[src/rtl/biquad8_pole_coeff_loader.sv]
// Shadow coefficient bank and serial loader for the 8-sample biquad pole IIR.
// Shifts a snapshot down the DSP B-cascade tail-first, then pulses update.
module biquad8_pole_coeff_loader #(
  parameter int NCOEFF     = 4,
  parameter int ADDR_BITS  = 2,
  parameter int COEFF_BITS = 18
) (
  input  logic                  clk,
  input  logic                  rst_n,
  input  logic                  cfg_wr_i,
  input  logic [ADDR_BITS-1:0]  cfg_addr_i,
  input  logic [COEFF_BITS-1:0] cfg_dat_i,
  input  logic                  commit_i,
  output logic                  busy_o,
  output logic                  done_o,
  output logic [COEFF_BITS-1:0] coeff_dat_o,
  output logic                  coeff_wr_o,
  output logic                  coeff_update_o
);

  localparam int IW = (NCOEFF > 1) ? $clog2(NCOEFF) : 1;
  localparam logic [IW-1:0] LAST = IW'(NCOEFF - 1);
  localparam logic [ADDR_BITS:0] NC = (ADDR_BITS + 1)'(NCOEFF);

  typedef enum logic [1:0] {
    IDLE,
    SHIFT,
    UPDATE,
    DONE
  } state_t;

  state_t state;
  state_t state_nxt;

  logic [COEFF_BITS-1:0] shadow     [NCOEFF];
  logic [COEFF_BITS-1:0] shadow_nxt [NCOEFF];
  logic [COEFF_BITS-1:0] work       [NCOEFF];
  logic [COEFF_BITS-1:0] work_nxt   [NCOEFF];

  logic [IW-1:0]         idx;
  logic [IW-1:0]         idx_nxt;
  logic                  pending;
  logic                  pending_nxt;
  logic                  busy_nxt;
  logic                  done_nxt;
  logic                  wr_nxt;
  logic                  upd_nxt;
  logic [COEFF_BITS-1:0] dat_nxt;
  logic                  wr_hit;

  assign wr_hit = cfg_wr_i && ({1'b0, cfg_addr_i} < NC);

  // Snapshot sees a write made in the same cycle.
  always_comb begin
    for (int i = 0; i < NCOEFF; i++) begin
      shadow_nxt[i] = shadow[i];
    end
    if (wr_hit) begin
      shadow_nxt[cfg_addr_i] = cfg_dat_i;
    end
  end

  always_comb begin
    state_nxt   = state;
    idx_nxt     = idx;
    pending_nxt = pending;
    busy_nxt    = 1'b0;
    done_nxt    = 1'b0;
    wr_nxt      = 1'b0;
    upd_nxt     = 1'b0;
    dat_nxt     = coeff_dat_o;
    for (int i = 0; i < NCOEFF; i++) begin
      work_nxt[i] = work[i];
    end
    unique case (state)
      IDLE: begin
        if (commit_i || pending) begin
          for (int i = 0; i < NCOEFF; i++) begin
            work_nxt[i] = shadow_nxt[i];
          end
          pending_nxt = 1'b0;
          idx_nxt     = LAST;
          state_nxt   = SHIFT;
          busy_nxt    = 1'b1;
          wr_nxt      = 1'b1;
          dat_nxt     = shadow_nxt[NCOEFF-1];
        end
      end
      SHIFT: begin
        pending_nxt = pending | commit_i;
        busy_nxt    = 1'b1;
        if (idx != '0) begin
          idx_nxt = idx - IW'(1);
          wr_nxt  = 1'b1;
          dat_nxt = work[idx_nxt];
        end else begin
          state_nxt = UPDATE;
          upd_nxt   = 1'b1;
        end
      end
      UPDATE: begin
        pending_nxt = pending | commit_i;
        state_nxt   = DONE;
        done_nxt    = 1'b1;
      end
      DONE: begin
        pending_nxt = pending | commit_i;
        state_nxt   = IDLE;
      end
      default: begin
        state_nxt = IDLE;
      end
    endcase
  end

  always_ff @(posedge clk) begin
    if (!rst_n) begin
      state          <= IDLE;
      idx            <= '0;
      pending        <= 1'b0;
      busy_o         <= 1'b0;
      done_o         <= 1'b0;
      coeff_wr_o     <= 1'b0;
      coeff_update_o <= 1'b0;
      coeff_dat_o    <= '0;
      for (int i = 0; i < NCOEFF; i++) begin
        shadow[i] <= '0;
        work[i]   <= '0;
      end
    end else begin
      state          <= state_nxt;
      idx            <= idx_nxt;
      pending        <= pending_nxt;
      busy_o         <= busy_nxt;
      done_o         <= done_nxt;
      coeff_wr_o     <= wr_nxt;
      coeff_update_o <= upd_nxt;
      coeff_dat_o    <= dat_nxt;
      for (int i = 0; i < NCOEFF; i++) begin
        shadow[i] <= shadow_nxt[i];
        work[i]   <= work_nxt[i];
      end
    end
  end

endmodule

[config.mk]
export PLATFORM = ihp-sg13g2
export DESIGN_NAME = biquad8_pole_coeff_loader
export DESIGN_NICKNAME = d
export VERILOG_FILES = /design/src/rtl/biquad8_pole_coeff_loader.sv
export SDC_FILE = /design/constraint.sdc
export NUM_CORES = 1
export LEC_CHECK = 0
export ABC_AREA = 1
export BUFFER_PORTS_ARGS = -buffer_cell sg13g2_buf_2
export CAP_MARGIN = 25
export CORE_MARGIN = 24
export CORE_UTILIZATION = 55
export DETAILED_ROUTE_END_ITERATION = 10
export GPL_ROUTABILITY_DRIVEN = 0
export PLACE_DENSITY = 0.76
export SYNTH_ARGS = -nofsm -noshare
export SYNTH_HDL_FRONTEND = slang
export SYNTH_SLANG_ARGS = --single-unit
[constraint.sdc]
create_clock -name clk -period 3.41 [get_ports clk]
set_clock_uncertainty 0.15 [all_clocks]
set_input_delay 0.682 -clock clk [delete_from_list [all_inputs] [get_ports clk]]
set_output_delay 0.682 -clock clk [all_outputs]
set_load 0.01 [all_outputs]
## Word-level counts from Yosys, hierarchy flattened

Memory sizes are Yosys's and may differ from the RTL's.
Cells that the tools add are included.

| storage, ports and cells | value |
|---|---|
| register bits | 27 |
| bits in latches | 0 |
| bits in writable memories | 144 |
| ROM bits | 0 |
| input bits | 24 |
| output and inout port bits | 22 |
| logic and storage cells | 74 |
| memories | 2 |

Memory list:

| name | words | width | read ports | clocked after memory_dff | wr ports | RTL line | source |
|---|---|---|---|---|---|---|---|
| shadow | 4 | 18 | 4 | 0 | 4 | 35 | `logic [COEFF_BITS-1:0] shadow [NCOEFF];` |
| work | 4 | 18 | 1 | 0 | 4 | 37 | `logic [COEFF_BITS-1:0] work [NCOEFF];` |

| cells by class | value |
|---|---|
| $add $sub $neg | 1 |
| $mul | 0 |
| div/mod/pow operators | 0 |
| magnitude comparators | 2 |
| equality and inequality tests | 8 |
| shift operators | 0 |
| muxes and demuxes | 33 |
| bitwise gates (word level) | 10 |
| reduce and logical (&&, ||, !) cells | 10 |

Operator list:

| kind | count |
|---|---|
| 72-bit 2-to-1 mux | 3 |
| 18-bit 2-to-1 mux | 11 |
| 72-bit bitwise mux | 1 |
| 18-bit demux with 2-bit select | 1 |
| 18-bit case mux with 2 select lines | 1 |
| 1-bit OR | 9 |
| 2-bit 2-to-1 mux | 4 |
| 2-bit != test (second input constant) | 4 |
| 2-bit case mux with 4 select lines | 1 |
| 1-bit 2-to-1 mux | 7 |
| 1-bit case mux with 2 select lines | 3 |
| 3-bit AND reduction | 2 |
| 2-bit equality test (second input constant) | 2 |
| 2-bit case mux with 2 select lines | 1 |
| 2-bit AND reduction | 2 |
| 2-bit nonzero test | 2 |
| 3-bit greater-or-equal comparator (second input constant) | 1 |
| 3-bit by 1-bit less-than comparator with 1-bit output (second input constant) | 1 |
| 2-bit NOT with 3-bit output | 1 |
| 3-bit OR reduction | 1 |
| 2-bit by 1-bit equality test with 1-bit output (second input constant) | 1 |
| 2-bit zero test | 1 |
| 2-bit by 1-bit subtractor with 2-bit output (second input constant) | 1 |
| 1-bit logical AND | 1 |
| 2 further kinds | 2 |

## Depth between registers and ports, before layout

Gate-level depths: netlist of the first run.

| logic depth | value |
|---|---|
| depth after elaboration | 10 |
| gate-level depth with buffers | 10 |
| mapped depth without buffers | 8 |

## Least setup slack after synthesis of the first run

Ideal clock, no wire load.

| timing | value |
|---|---|
| path kind | input to register |
| from | in commit_i |
| to | mem work[0][10] |
| library setup time | 0.127 ns |
| arrival | 1.217 ns |
| required time | 3.133 ns |
| slack | 1.916 ns |
| cell stages on the path | 8 |
| buffers on the path | 2 |
| cells stage by stage | nor2_2 > inv_1 > nand2_2 > nor2_2 > buf_2 > buf_4 > nand2_1 > o21ai_1 |

RTL lines:

| item | RTL line | source |
|---|---|---|
| from (decl) | 13 | `input logic commit_i,` |
| to (decl) | 37 |  |

==> impl_metrics.csv, run 1 <==
group,metric,value,unit
job,maxCapViolations,0,
clock_network,cts-root-buf,"buf_8",
sta,setup_viol,0,
setup_path,cp_data_arrival_time,1.88,ns
sta,post-route-period-util,0.525,
run_status,status,"finished, violations left",
cells_and_area,final_util,0.679,
die,die_area,0.0440,mm²
power_and_ir_drop,ir_worst_vdd,5500,µV
sta,tightest_slew,0.346,ns
sta,tns,0,ns
sta,rsz0062_at_grt,"false",
logic_synthesis,syn_area_per_cell,16.1,µm²
clock_network,cts_made_buffers,49,
logic_synthesis,yosysTopAreaCell,"dfrbpq_1",
sta,finalMaxSlewViolations,0,
route,post_drt_wl_per_cell,22.9,µm
cells_and_area,drive_above_1_share,0.0919,
sta,drv_fanout,1,
run_status,violations,"max-fanout violations",
cells_and_area,fin_area,0.0174,mm²
die,pin_count,46,
die,initial_utilization,0.562,
logic_synthesis,synth-seq-area-share,0.582,
logic_synthesis,synthCells,894,
global_route,gr-usage-all-layers,0.0830,
cells_and_area,ff_latch_area,0.00838,mm²
sta,finalHoldViolCount,0,
route,firstDrtPassIters,4,
global_route,grt_pass1_vias,6597,
route,drt_iter0_markers,278,
cells_and_area,multi_input_comb_area,0.00488,mm²
route,routed_via_density,5.25,
worst_hold_path,hold_path_class,"flip-flop to flip-flop",
die,dieHeight,210,µm
setup_path,path_cells,"buf_2 -> nor2_2 -> inv_1 -> nand2_2 -> nor2_2 -> inv_1 -> buf_1 -> buf_1 -> buf_1 -> o21ai_1",
clock_network,path_clk_slew,0.03,ns
setup_path,cp_max_fo,8,
global_route,grt_max_degree,17,
cells_and_area,fillCellCount,1253,
clock_network,h-tree-depth,5,
cells_and_area,fin_cells,1186,
clock_network,cts_tree,"done",
logic_synthesis,synth_warnings,1,
clock_network,cts_num_sinks,171,
placement,place_area,0.0158,mm²
clock_network,ctsResizeCount,0,
clock_network,hold_buffers,0,
logic_synthesis,synth.distinct_cells,21,
cells_and_area,nets,1201,
logic_synthesis,synth_top_area_frac,0.582,
route,drc_errors,0,
power_and_ir_drop,powerDensity,313,mW/mm²
clock_network,insertion_delay,0.37,ns
route,ant_nets,0,
route,totalWireLength,27100,µm
sta,layout_min_cycle_time,1.79,ns
global_route,grt_pass1_wl,42700,µm
sta,fmax,558,MHz
die,die_width,210,µm
global_route,antenna_found_initial,0,
die,taps,0,
logic_synthesis,synthesis.area,0.0144,mm²
route,vias,6229,
die,coreArea,0.0256,mm²
clock_network,cts_setup_buffers,0,
clock_network,cts_max_path_buffers,3,
placement,dp_cells,1126,
setup_path,slowest_stage,"nor2_2",
power_and_ir_drop,leakage,610,nW
cells_and_area,antennaDiodeCount,0,
setup_path,path_class,"input pin to flip-flop",
global_route,overflow,0,
cells_and_area,area_delta_synth_final,20.7,%
logic_synthesis,synth.area.top_cells,"dfrbpq_1 58%, nand2_1 12%, o21ai_1 7.1%, a21oi_1 5.5%, nor2_1 4.5%",
setup_path,max_stage_delay,0.18,ns
setup_path,startpoint_type,"input pin",
setup_path,cp-end-kind,"flip-flop",
setup_path,path_common_cell,"buf_1",
sta,relSlewSlack,0.862,
placement,dp_hpwl,20700,µm
die,rows,42,
setup_path,cp.required,3.50,ns
placement,port_buffers,45,
logic_synthesis,postSynthRegisterBits,171,
logic_synthesis,ys.flop_type,"dfrbpq_1",
[flip-flops by register name, indices dropped and copies added (netlist names)]
| name | count |
|---|---|
| done_o | 1 |
| coeff_wr_o | 1 |
| coeff_dat_o | 18 |
| state | 2 |
| idx | 2 |
| coeff_update_o | 1 |
| busy_o | 1 |
| work | 72 |
| pending | 1 |
| shadow | 72 |
[worst paths after layout]
kind / from / endpoint / slack, ns / cells past startpoint
max: commit_i / work[2][11] / 1.62 / 10
min: work[2][9] / work[2][9] / 0.14 / 2
max reg2reg: state[1] / work[2][11] / 1.78 / 8
min reg2reg: work[2][9] / work[2][9] / 0.14 / 2
[Yosys cell counts (6+ instances only)]
library cell  number
o21ai_1          113
inv_1             57
buf_1             13
and2_1            19
dfrbpq_1         171
buf_4             21
a21oi_1           88
nor2_2             6
nor2b_1            6
buf_2             19
nand2b_1           6
nand2_1          233
nand3_1           32
nor2_1            90
[cells in the final DEF, fill, tap and decap left out, types with 2 or more instances in the layout]
cell / Yosys / final
buf_1: 13 / 77
nand2b_1: 6 / 6
nand2_2: 4 / 4
buf_2: 19 / 45
nand2_1: 233 / 233
tiehi: 1 / 171
and2_1: 19 / 19
inv_2: 5 / 5
buf_16: 2 / 16
buf_8: 5 / 33
inv_1: 57 / 68
nor2b_1: 6 / 6
nand3_1: 32 / 32
dfrbpq_1: 171 / 171
nor3_1: 2 / 2
a21oi_1: 88 / 88
o21ai_1: 113 / 113
nor2_2: 6 / 6
nor2_1: 90 / 90
[worst max-delay path, delay by kind of cell]
family | cells | cell delay (ns)
buffers and inverters | 6 | 0.78
AND/OR/NAND/NOR | 3 | 0.31
AO/OA/AOI/OAI | 1 | 0.11
[metrics by stage]
step	hold slack, ns	worst slack (ns)	total power, W
finish	0.138	1.62	0.00543
global route	0.153	1.50	0.00559
detailed placement	0.131	1.24	0.00340
global placement	0.128	1.32	0.00339
CTS	0.139	1.62	0.00544
floorplan	0.115	1.92	0.00327
[power breakdown]
part | switching [W] | internal, W
logic | 0.000329 | 0.000135
clock network | 0.000654 | 0.00140
registers | 0.0000372 | 0.00288
total | 0.00102 | 0.00441
[layer usage]
layer | vias to the layer above | track usage | share of wire | routed length [µm]
Metal1 | 3398 | - | - | -
Metal2 | 2735 | 0.200 | 0.52 | 14100
Metal3 | 96 | 0.137 | 0.46 | 12400
Metal4 | 0 | 0.00148 | 0.024 | 642
Metal5 | - | 0 | 0 | 0
[cells by family after synthesis]
kind of cell / Yosys count / share of synthesized area
AND/OR/NAND/NOR: 399 / 0.212
buffers and inverters: 122 / 0.0783
AO/OA/AOI/OAI: 201 / 0.127
flip-flops: 171 / 0.582
other: 1 / 0.000504
[layout make-up]
class / count / share of cell area
flip-flops and latches: 171 / 0.482
multi-input cells: 600 / 0.281
clock buffers: 49 / 0.0866
tie cells: 171 / 0.0714
repair buffers: 122 / 0.0557
inverters: 62 / 0.0199
clock inverters: 11 / 0.00345
No activity file was read; power rests on OpenSTA's default activity.
==> inputs of run 2 (changes only) <==
Clock period 3.41 ns to 1.7 ns, I/O delays scaled along.
==> run 2 against run 1 <==
Net effect:
- the flow still finishes with violations (max-fanout violations)
- utilization increased by 0.59 points
- critical path depth decreased by 3
- combinational power increased by 100%
- critical path type is now flip-flop to flip-flop
- clock-buffer cell count unchanged
- power increased by 100%
- global-route usage increased by 0.078 points
- sequential cell count unchanged
- highest routed layer is now Metal5
- die area unchanged
- final area increased by 0.87%
- sequential power increased by 100%
- via count increased by 2.8%
- largest power group unchanged
- register-to-register slack got worse by 1.5 ns
- largest cell class unchanged
==> impl_metrics.csv, run 2 (same netlist as run 1, synthesis figures left out) <==
group,metric,value,unit
sta,fmax,689,MHz
cells_and_area,area_delta_synth_final,21.8,%
clock_network,path_clk_slew,0.03,ns
setup_path,cp_data_arrival_time,1.54,ns
cells_and_area,antennaDiodeCount,0,
setup_path,rr_worst_depth,7,
worst_hold_path,hp-start,"commit_i",
sta,post-route-period-util,0.854,
cells_and_area,drive_above_1_share,0.0984,
route,ant_nets,0,
clock_network,h-tree-depth,5,
setup_path,rrSetupSlack,0.25,ns
setup_path,rr_startpoint,"idx[1]",
clock_network,cts_tree,"done",
route,post_drt_wl_per_cell,22.9,µm
global_route,antenna_found_initial,0,
cells_and_area,final_cell_mix,"233 x nand2_1, 171 x dfrbpq_1, 171 x tiehi",
sta,finalHoldViolCount,0,
run_status,violations,"max-fanout violations",
route,totalWireLength,27400,µm
sta,drv_fanout,1,
job,maxCapViolations,0,
setup_path,startpoint_type,"flip-flop",
route,metal3_length,12500,µm
clock_network,ctsResizeCount,0,
die,taps,0,
power_and_ir_drop,ir_worst_vdd,14100,µV
setup_path,r2r_end,"coeff_dat_o[14]",
route,wl_metal4,829,µm
worst_hold_path,hold_path_class,"input pin to flip-flop",
global_route,overflow,0,
global_route,grt_pass1_vias,6533,
route,firstDrtPassIters,4,
die,initial_utilization,0.562,
setup_path,cp_max_fo,8,
sta,finalMaxSlewViolations,0,
route,vias,6404,
clock_network,cts_max_path_buffers,3,
power_and_ir_drop,powerDensity,623,mW/mm²
clock_network,cts-root-buf,"buf_8",
die,rows,42,
die,die_area,0.0440,mm²
route,drt_iter0_markers,379,
die,dieHeight,210,µm
run_status,status,"finished, violations left",
setup_path,cp-end-kind,"flip-flop",
setup_path,path_class,"flip-flop to flip-flop",
global_route,grt_max_degree,17,
sta,layout_min_cycle_time,1.45,ns
worst_hold_path,worstHoldPathCells,3,
sta,relSlewSlack,0.877,
sta,tightest_slew,0.309,ns
route,drc_errors,0,
global_route,grt_pass1_wl,42800,µm
sta,rsz0062_at_grt,"false",
power_and_ir_drop,power,0.0109,W
die,coreArea,0.0256,mm²
sta,tns,0,ns
clock_network,insertion_delay,0.37,ns
worst_hold_path,holdPathEnd,"pending",
die,pin_count,46,
clock_network,cts_num_sinks,171,
die,die_width,210,µm
power_and_ir_drop,leakage,605,nW
cells_and_area,nets,1214,
setup_path,cp.required,1.79,ns
clock_network,cts_made_buffers,49,
placement,dp_hpwl,21000,µm
cells_and_area,final_common_cell,"nand2_1",
sta,setup_viol,0,
clock_network,hold_buffers,0,
clock_network,cts_setup_buffers,0,
placement,port_buffers,45,
route,routedLengthmetal2,14000,µm
route,routed_via_density,5.34,
cells_and_area,top_regs,"shadow (72), work (72), coeff_dat_o (18)",
global_route,gr-usage-all-layers,0.0838,
run 2: final cells by class:
class | instances | area [µm²]
Timing Repair Buffer | 135 | 1120
Fill cell | 1237 | 8080
Sequential cell | 171 | 8380
Clock inverter | 11 | 59.9
Tie cell | 171 | 1240
Multi-Input combinational cell | 600 | 4880
Clock buffer | 49 | 1500
Inverter | 62 | 347
run 2: worst max-delay path by stage:
stage	cells after the start	start	to	slack, ns
after CTS	7	idx[1]	coeff_dat_o[14]	0.25
after global routing	7	idx[1]	coeff_dat_o[16]	0.11
after detailed placement	8	cfg_addr_i[0]	work[2][12]	0.14
final	7	idx[1]	coeff_dat_o[14]	0.25
after floorplan	8	commit_i	work[0][10]	0.55
after global placement	8	cfg_addr_i[0]	work[2][12]	0.19
run 2: worst max-delay path, stage by stage (launching register included):
cell      delay [ns]
dfrbpq_1        0.30
nand2_2         0.22
inv_2           0.13
buf_1           0.20
nand2_1         0.09
nand3_1         0.08
nand2_1         0.07
a21oi_1         0.08
run 2: metrics by stage:
step                      worst slack [ns]  instances  instance area (µm²)  utilization  hold slack, ns
after global placement               0.191       1139                16000        0.623           0.126
after detailed placement             0.142       1139                16000        0.623           0.131
final                                0.249       1199                17500        0.684          0.0306
after global routing                 0.115       1199                17500        0.684          0.0226
after CTS                            0.253       1199                17500        0.684          0.0123
after floorplan                      0.548       1064                15600            -           0.115
run 2: layer usage:
metal / part of all wire / track usage
Metal5: 0.00077 / 0
Metal4: 0.030 / 0
Metal3: 0.46 / 0.137
Metal2: 0.51 / 0.205
run 2: where the power goes:
part	internal, W	switching, W
logic	0.000285	0.000647
clock network	0.00281	0.00132
registers	0.00577	0.0000855
total	0.00887	0.00205
==> inputs of run 3 (changes only) <==
Settings changed: BUFFER_PORTS_ARGS -buffer_cell sg13g2_buf_2 to -buffer_cell sg13g2_buf_1, CORE_MARGIN 24 to unset.
==> run 3 against run 2 <==
Net effect:
- the run still ends with max-fanout violations unresolved
- final area shrank 0.54%
- worst setup slack lost 0.070 ns
- critical path type unchanged
- cell count is essentially flat
- critical endpoint is now coeff_dat_o[5]
- highest routed layer unchanged
==> impl_metrics.csv, run 3 (same netlist as run 1, synthesis figures left out) <==
group,metric,value,unit
global_route,grt_pass1_vias,6652,
sta,finalHoldViolCount,0,
route,wl_metal4,1100,µm
route,drt_iter0_markers,344,
cells_and_area,nets,1213,
route,vias,6444,
power_and_ir_drop,powerDensity,625,mW/mm²
cells_and_area,fin_cells,1198,
job,maxCapViolations,0,
power_and_ir_drop,power,0.0109,W
route,ant_nets,0,
clock_network,path_clk_slew,0.03,ns
route,totalWireLength,27000,µm
clock_network,cts_setup_buffers,0,
cells_and_area,fin_area,0.0174,mm²
sta,layout_min_cycle_time,1.52,ns
cells_and_area,multi_input_comb_area,0.00488,mm²
placement,port_buffers,45,
setup_path,path_cells,"nor2_2 -> nor2_2 -> inv_2 -> nand2_2 -> buf_4 -> buf_1 -> o21ai_1 -> nor2_1",
setup_path,cp-end-kind,"flip-flop",
die,dieHeight,197,µm
cells_and_area,final_cell_mix,"233 x nand2_1, 171 x dfrbpq_1, 171 x tiehi",
die,pin_count,46,
power_and_ir_drop,leakage,607,nW
run_status,status,"finished, violations left",
sta,relSlewSlack,0.906,
global_route,grt_max_degree,17,
sta,fmax,657,MHz
setup_path,startpoint_type,"flip-flop",
cells_and_area,antennaDiodeCount,0,
sta,setup_viol,0,
route,routed_via_density,5.38,
setup_path,cp_max_fo,8,
cells_and_area,fillCellCount,1240,
clock_network,cts-root-buf,"buf_8",
worst_hold_path,hold_path_class,"input pin to flip-flop",
cells_and_area,area_delta_synth_final,21.1,%
sta,rsz0062_at_grt,"false",
die,die_area,0.0387,mm²
route,firstDrtPassIters,4,
global_route,overflow,0,
sta,post-route-period-util,0.895,
power_and_ir_drop,pwr-share-seq,0.538,
setup_path,max_stage_delay,0.28,ns
die,rows,42,
die,die_width,197,µm
clock_network,cts_made_buffers,49,
global_route,grt_pass1_wl,43000,µm
route,routedLengthmetal2,13700,µm
route,metal3_length,12100,µm
global_route,gr-usage-all-layers,0.0965,
power_and_ir_drop,pwr-share-clk,0.378,
setup_path,cp.required,1.80,ns
clock_network,hold_buffers,0,
die,initial_utilization,0.562,
setup_path,path_class,"flip-flop to flip-flop",
sta,tns,0,ns
cells_and_area,final_common_cell,"nand2_1",
power_and_ir_drop,combPwrFrac,0.084,
route,drc_errors,0,
clock_network,ctsResizeCount,0,
cells_and_area,drive_above_1_share,0.0651,
clock_network,cts_tree,"done",
setup_path,cp_top_family,"simple AND/OR/NAND/NOR gates",
cells_and_area,ff_latch_area,0.00838,mm²
setup_path,slowest_stage,"dfrbpq_1",
power_and_ir_drop,p_int,0.00885,W
run_status,violations,"max-fanout violations",
clock_network,cts_max_path_buffers,3,
setup_path,path_common_cell,"nor2_2",
power_and_ir_drop,ir_worst_vdd,10400,µV
die,taps,0,
clock_network,insertion_delay,0.37,ns
placement,place_area,0.0159,mm²
power_and_ir_drop,switching_share,0.188,
power_and_ir_drop,power_switching,0.00205,W
clock_network,cts_num_sinks,171,
placement,dp_hpwl,20500,µm
die,coreArea,0.0256,mm²
sta,drv_fanout,1,
sta,finalMaxSlewViolations,0,
route,post_drt_wl_per_cell,22.5,µm
sta,tightest_slew,0.235,ns
cells_and_area,top_regs,"shadow (72), work (72), coeff_dat_o (18)",
setup_path,critPathBufInv,3,
global_route,antenna_found_initial,0,
clock_network,h-tree-depth,5,
setup_path,cp_data_arrival_time,1.62,ns
placement,dp_cells,1138,
-- run 3: layout make-up --
type / instances / share of cell area
Sequential cell: 171 / 0.481
Multi-Input combinational cell: 600 / 0.280
Clock buffer: 49 / 0.0863
Tie cell: 171 / 0.0712
Timing Repair Buffer: 134 / 0.0587
Inverter: 62 / 0.0199
Clock inverter: 11 / 0.00344
-- run 3: worst paths after layout --
path	from	to	slack [ns]	cells past startpoint
max	idx[0]	coeff_dat_o[5]	0.18	8
min reg2reg	work[1][12]	work[1][12]	0.14	2
min	commit_i	pending	0.02	3
max reg2reg	idx[0]	coeff_dat_o[5]	0.18	8
-- run 3: worst min-delay path: cells and delay by family --
family / cells / cell delay (ns)
buf+inv: 1 / 0.06
simple gates: 2 / 0.12
-- run 3: power by group through the flow --
stage               Clock (W)  Combinational, W  Sequential [W]
floorplan                   0          0.000671         0.00590
global placement            0          0.000895         0.00590
detailed placement          0          0.000905         0.00591
CTS                   0.00415          0.000913         0.00586
global route          0.00434           0.00104         0.00587
finish                0.00412          0.000918         0.00586
-- run 3: routing by layer --
layer,vias to the layer above,part of all wire,GRT usage
Metal5,-,0.00078,0
Metal4,3,0.041,0.00103
Metal3,161,0.45,0.155
Metal2,2858,0.51,0.239
Metal1,3422,-,-
-- run 3: stage by stage --
stage                     hold slack (ns)   util  setup WS [ns]
final                              0.0248  0.681          0.179
after global routing               0.0177  0.681         0.0515
after CTS                         0.00292  0.681          0.156
after detailed placement            0.132  0.620          0.166
after global placement              0.126  0.620          0.170
after floorplan                     0.115      -          0.548
